### config.mk
export PLATFORM = asap7
export DESIGN_NAME = lfsr_popcount
export DESIGN_NICKNAME = d
export VERILOG_FILES = /design/src/rtl/lfsr_popcount.sv
export SDC_FILE = /design/constraint.sdc
export NUM_CORES = 1
export LEC_CHECK = 0
export CORE_AREA = 1 1 5.1 5.3
export CORNER = BC
export DETAILED_ROUTE_END_ITERATION = 6
export DIE_AREA = 0 0 6.1 6.3
export DONT_BUFFER_PORTS = 1
export GPL_TIMING_DRIVEN = 0
export PLACE_DENSITY_LB_ADDON = 0.05
export SYNTH_ARGS = -nofsm -noshare
export SYNTH_HDL_FRONTEND = slang
export SYNTH_SLANG_ARGS = --single-unit
### constraint.sdc
# times in ps, capacitances in fF
create_clock -name vclk -period 1010
set_input_delay 202 -clock vclk [all_inputs]
set_output_delay 202 -clock vclk [all_outputs]
set_load 1 [all_outputs]
### src/rtl/lfsr_popcount.sv
// -----------------------------------------------------------------------------
// lfsr_popcount
// Combinational population count of a NUM_LEN-bit word.
//   x   : input word
//   cnt : number of set bits in x (OUT_W bits, must hold NUM_LEN)
// -----------------------------------------------------------------------------
module lfsr_popcount #(
    parameter int NUM_LEN = 10,
    parameter int OUT_W   = $clog2(NUM_LEN + 1)
) (
    input  logic [NUM_LEN-1:0] x,
    output logic [OUT_W-1:0]   cnt
);

    always_comb begin
        cnt = '0;
        for (int i = 0; i < NUM_LEN; i++) begin
            cnt = cnt + OUT_W'(x[i]);
        end
    end

endmodule

==> key figures <==
Power
  – PwrDens: 3610 mW/mm^2
  – Pleak: about 1.5 nW
  – VDD IR-drop max: ~580 uV
  – Total power: between 0.01 and 0.015 mW

Timing
  – Measured slew at the worst slew-check pin: 53.7 ps
  – Fin. max-slew vios: 0
  – Tcrit/Tclk final: a little under two thirds
  – Achievable frequency: approximately 1600 MHz
  – RSZ-0062 raised after global routing: false
  – Final worst path period need: around 640 ps
  – Setup violators final: 0
  – Final Hold Fails: 0
  – Setup_tns: 0 ps
  – Max transition margin: a little over four fifths

Setup path
  – Crit-path slowest cell: FAx1
  – Worst Setup Path Type: in -> out
  – Crit path max fanout: 2
  – Most used cell along the critical path: FAx1
  – Arr. time, crit path: between 400 and 500 ps
  – Crit-path leading delay family: adder cells
  – Element type at the critical path start: input pin
  – Element type at the critical path end: output port
  – CP max stage delay: 51 ps
  – Required time of the critical path: 808 ps
  – WP buf/inv: 2
  – Critical path, cell by cell: FAx1 > FAx1 > INVx1 > FAx1 > AND2x2 > FAx1 > INVx1

Synth
  – Area contributors post-synth: FAx1, INVx1, XOR2x1, AND2x2, NOR2x1
  – Top cell type's share of synthesized area: between 50% and 60%
  – Syn Inst Count: 21
  – Mapped Nets: 37
  – Mean Syn Cell Area: 0.106 sq um
  – YS warnings: 1
  – Post-synth top area cell: FAx1
  – Mapped cell area: ~2.2 sq um
  – Most frequent cells after synthesis: INVx1, FAx1, XOR2x1
  – Count leader, synth: INVx1
  – Count of different cell masters after synthesis: 5
  – Seq/Total Area, Yosys: 0%

Layout
  – Sequential cell area: 0 sq um
  – Layout Nets: 39
  – Sequential cell count: 0
  – Final std cells w/o fill: 51
  – Layout area overhead: 39.2%
  – Clkbuf count: 0
  – Share of post-route cells with drive strength above 1: between 4 and 5%
  – Fill count: 92
  – Diode count: 0

Clocking
  – CTS Hold Bufs: 0
  – PostCTS Resize Cnt: 0
  – Post-CTS setup buffers: 0

Run
  – Max-cap violations: 0

Hold path
  – Kind of path behind the tightest hold check: in -> out

Routing
  – Antenna Nets Post-Route: 0
  – Initial drt markers: 12
  – 1st-pass router iterations: 2
  – Final wirelength: between 40 and 50 um
  – Routed len/inst: about 0.82 um
  – DR vias: between 100 and 150
  – DRC: 0
  – Vias per Instance: 2.53

Global routing
  – First-pass GRT wire length: a little over 70 um
  – GRT overflow: 0
  – Pin count of the biggest net entering global routing: 3
  – Vias in the first global route: approximately 180
  – Global-route usage over all layers: 1.44%

Floorplanning
  – Initial core utilization: 13.6%
  – # rows: 15
  – I/O pins: 14
  – Core area: about 16 sq um
  – Die area: 38.4 sq um
  – Chip Width: 6.10 um
  – Die Y: about 6.3 um

Status
  – Outcome: finished, final reports clean

Placement
  – IO Port Bufs: 0
  – Post-DP HPWL: between 40 and 50 um
  – Placed cell count: 51
  – Placer congestion estimate: 0.486
-- kinds of logic after synthesis --
group / after synthesis / synth area share (%)
adder cells (fa/ha/maj): 6 / 54.9
buffers and inverters: 11 / 21.6
XOR/XNOR: 2 / 15.7
AND/OR/NAND/NOR: 2 / 7.84
-- path summary, 6_finish.rpt --
| path | cells after the start | to | startpoint |
|---|---|---|---|
| worst max-delay path | 7 | cnt[1] | x[0] |
| worst min-delay path | 1 | cnt[0] | x[2] |
-- metal layers --
layer / global-route usage, % / up-vias / routed length [um]
M1: - / 37 / -
M2: 2.77 / 70 / 11
M3: 2.85 / 16 / 19
M4: 1.26 / 6 / 9
M5: 0.218 / 0 / 2
M6: 0 / 0 / 0
M7: 0 / - / 0
-- cell type report --
| cell class | count | area, sq um | area share (%) |
|---|---|---|---|
| Tap cell | 30 | 0.875 | 28.2 |
| Inverter | 11 | 0.481 | 15.5 |
| Multi-Input combinational cell | 10 | 1.75 | 56.3 |
-- where the power goes --
part           internal [mW]  total [mW]  switching [mW]  leakage (nW)
Combinational        0.00492      0.0112         0.00629          1.50
Clock                      0           0               0             0
Sequential                 0           0               0             0
-- metrics by stage --
step	hold slack (ps)	area, sq um	utilization [%]	setup slack, ps
after floorplan	410	2.23	-	379
after global placement	411	3.11	18.9	364
after detailed placement	411	3.11	18.9	362
after CTS	411	3.11	18.9	362
after global routing	411	3.11	18.9	351
final	410	3.11	18.9	366
-- cell usage in the layout, fill, tap and decap left out, drive strengths merged --
cell and instances:
INV 11, FA 6, AND2 1, XOR2 2
NOR2 1
Note: power is estimated with default switching activity, not from simulation.
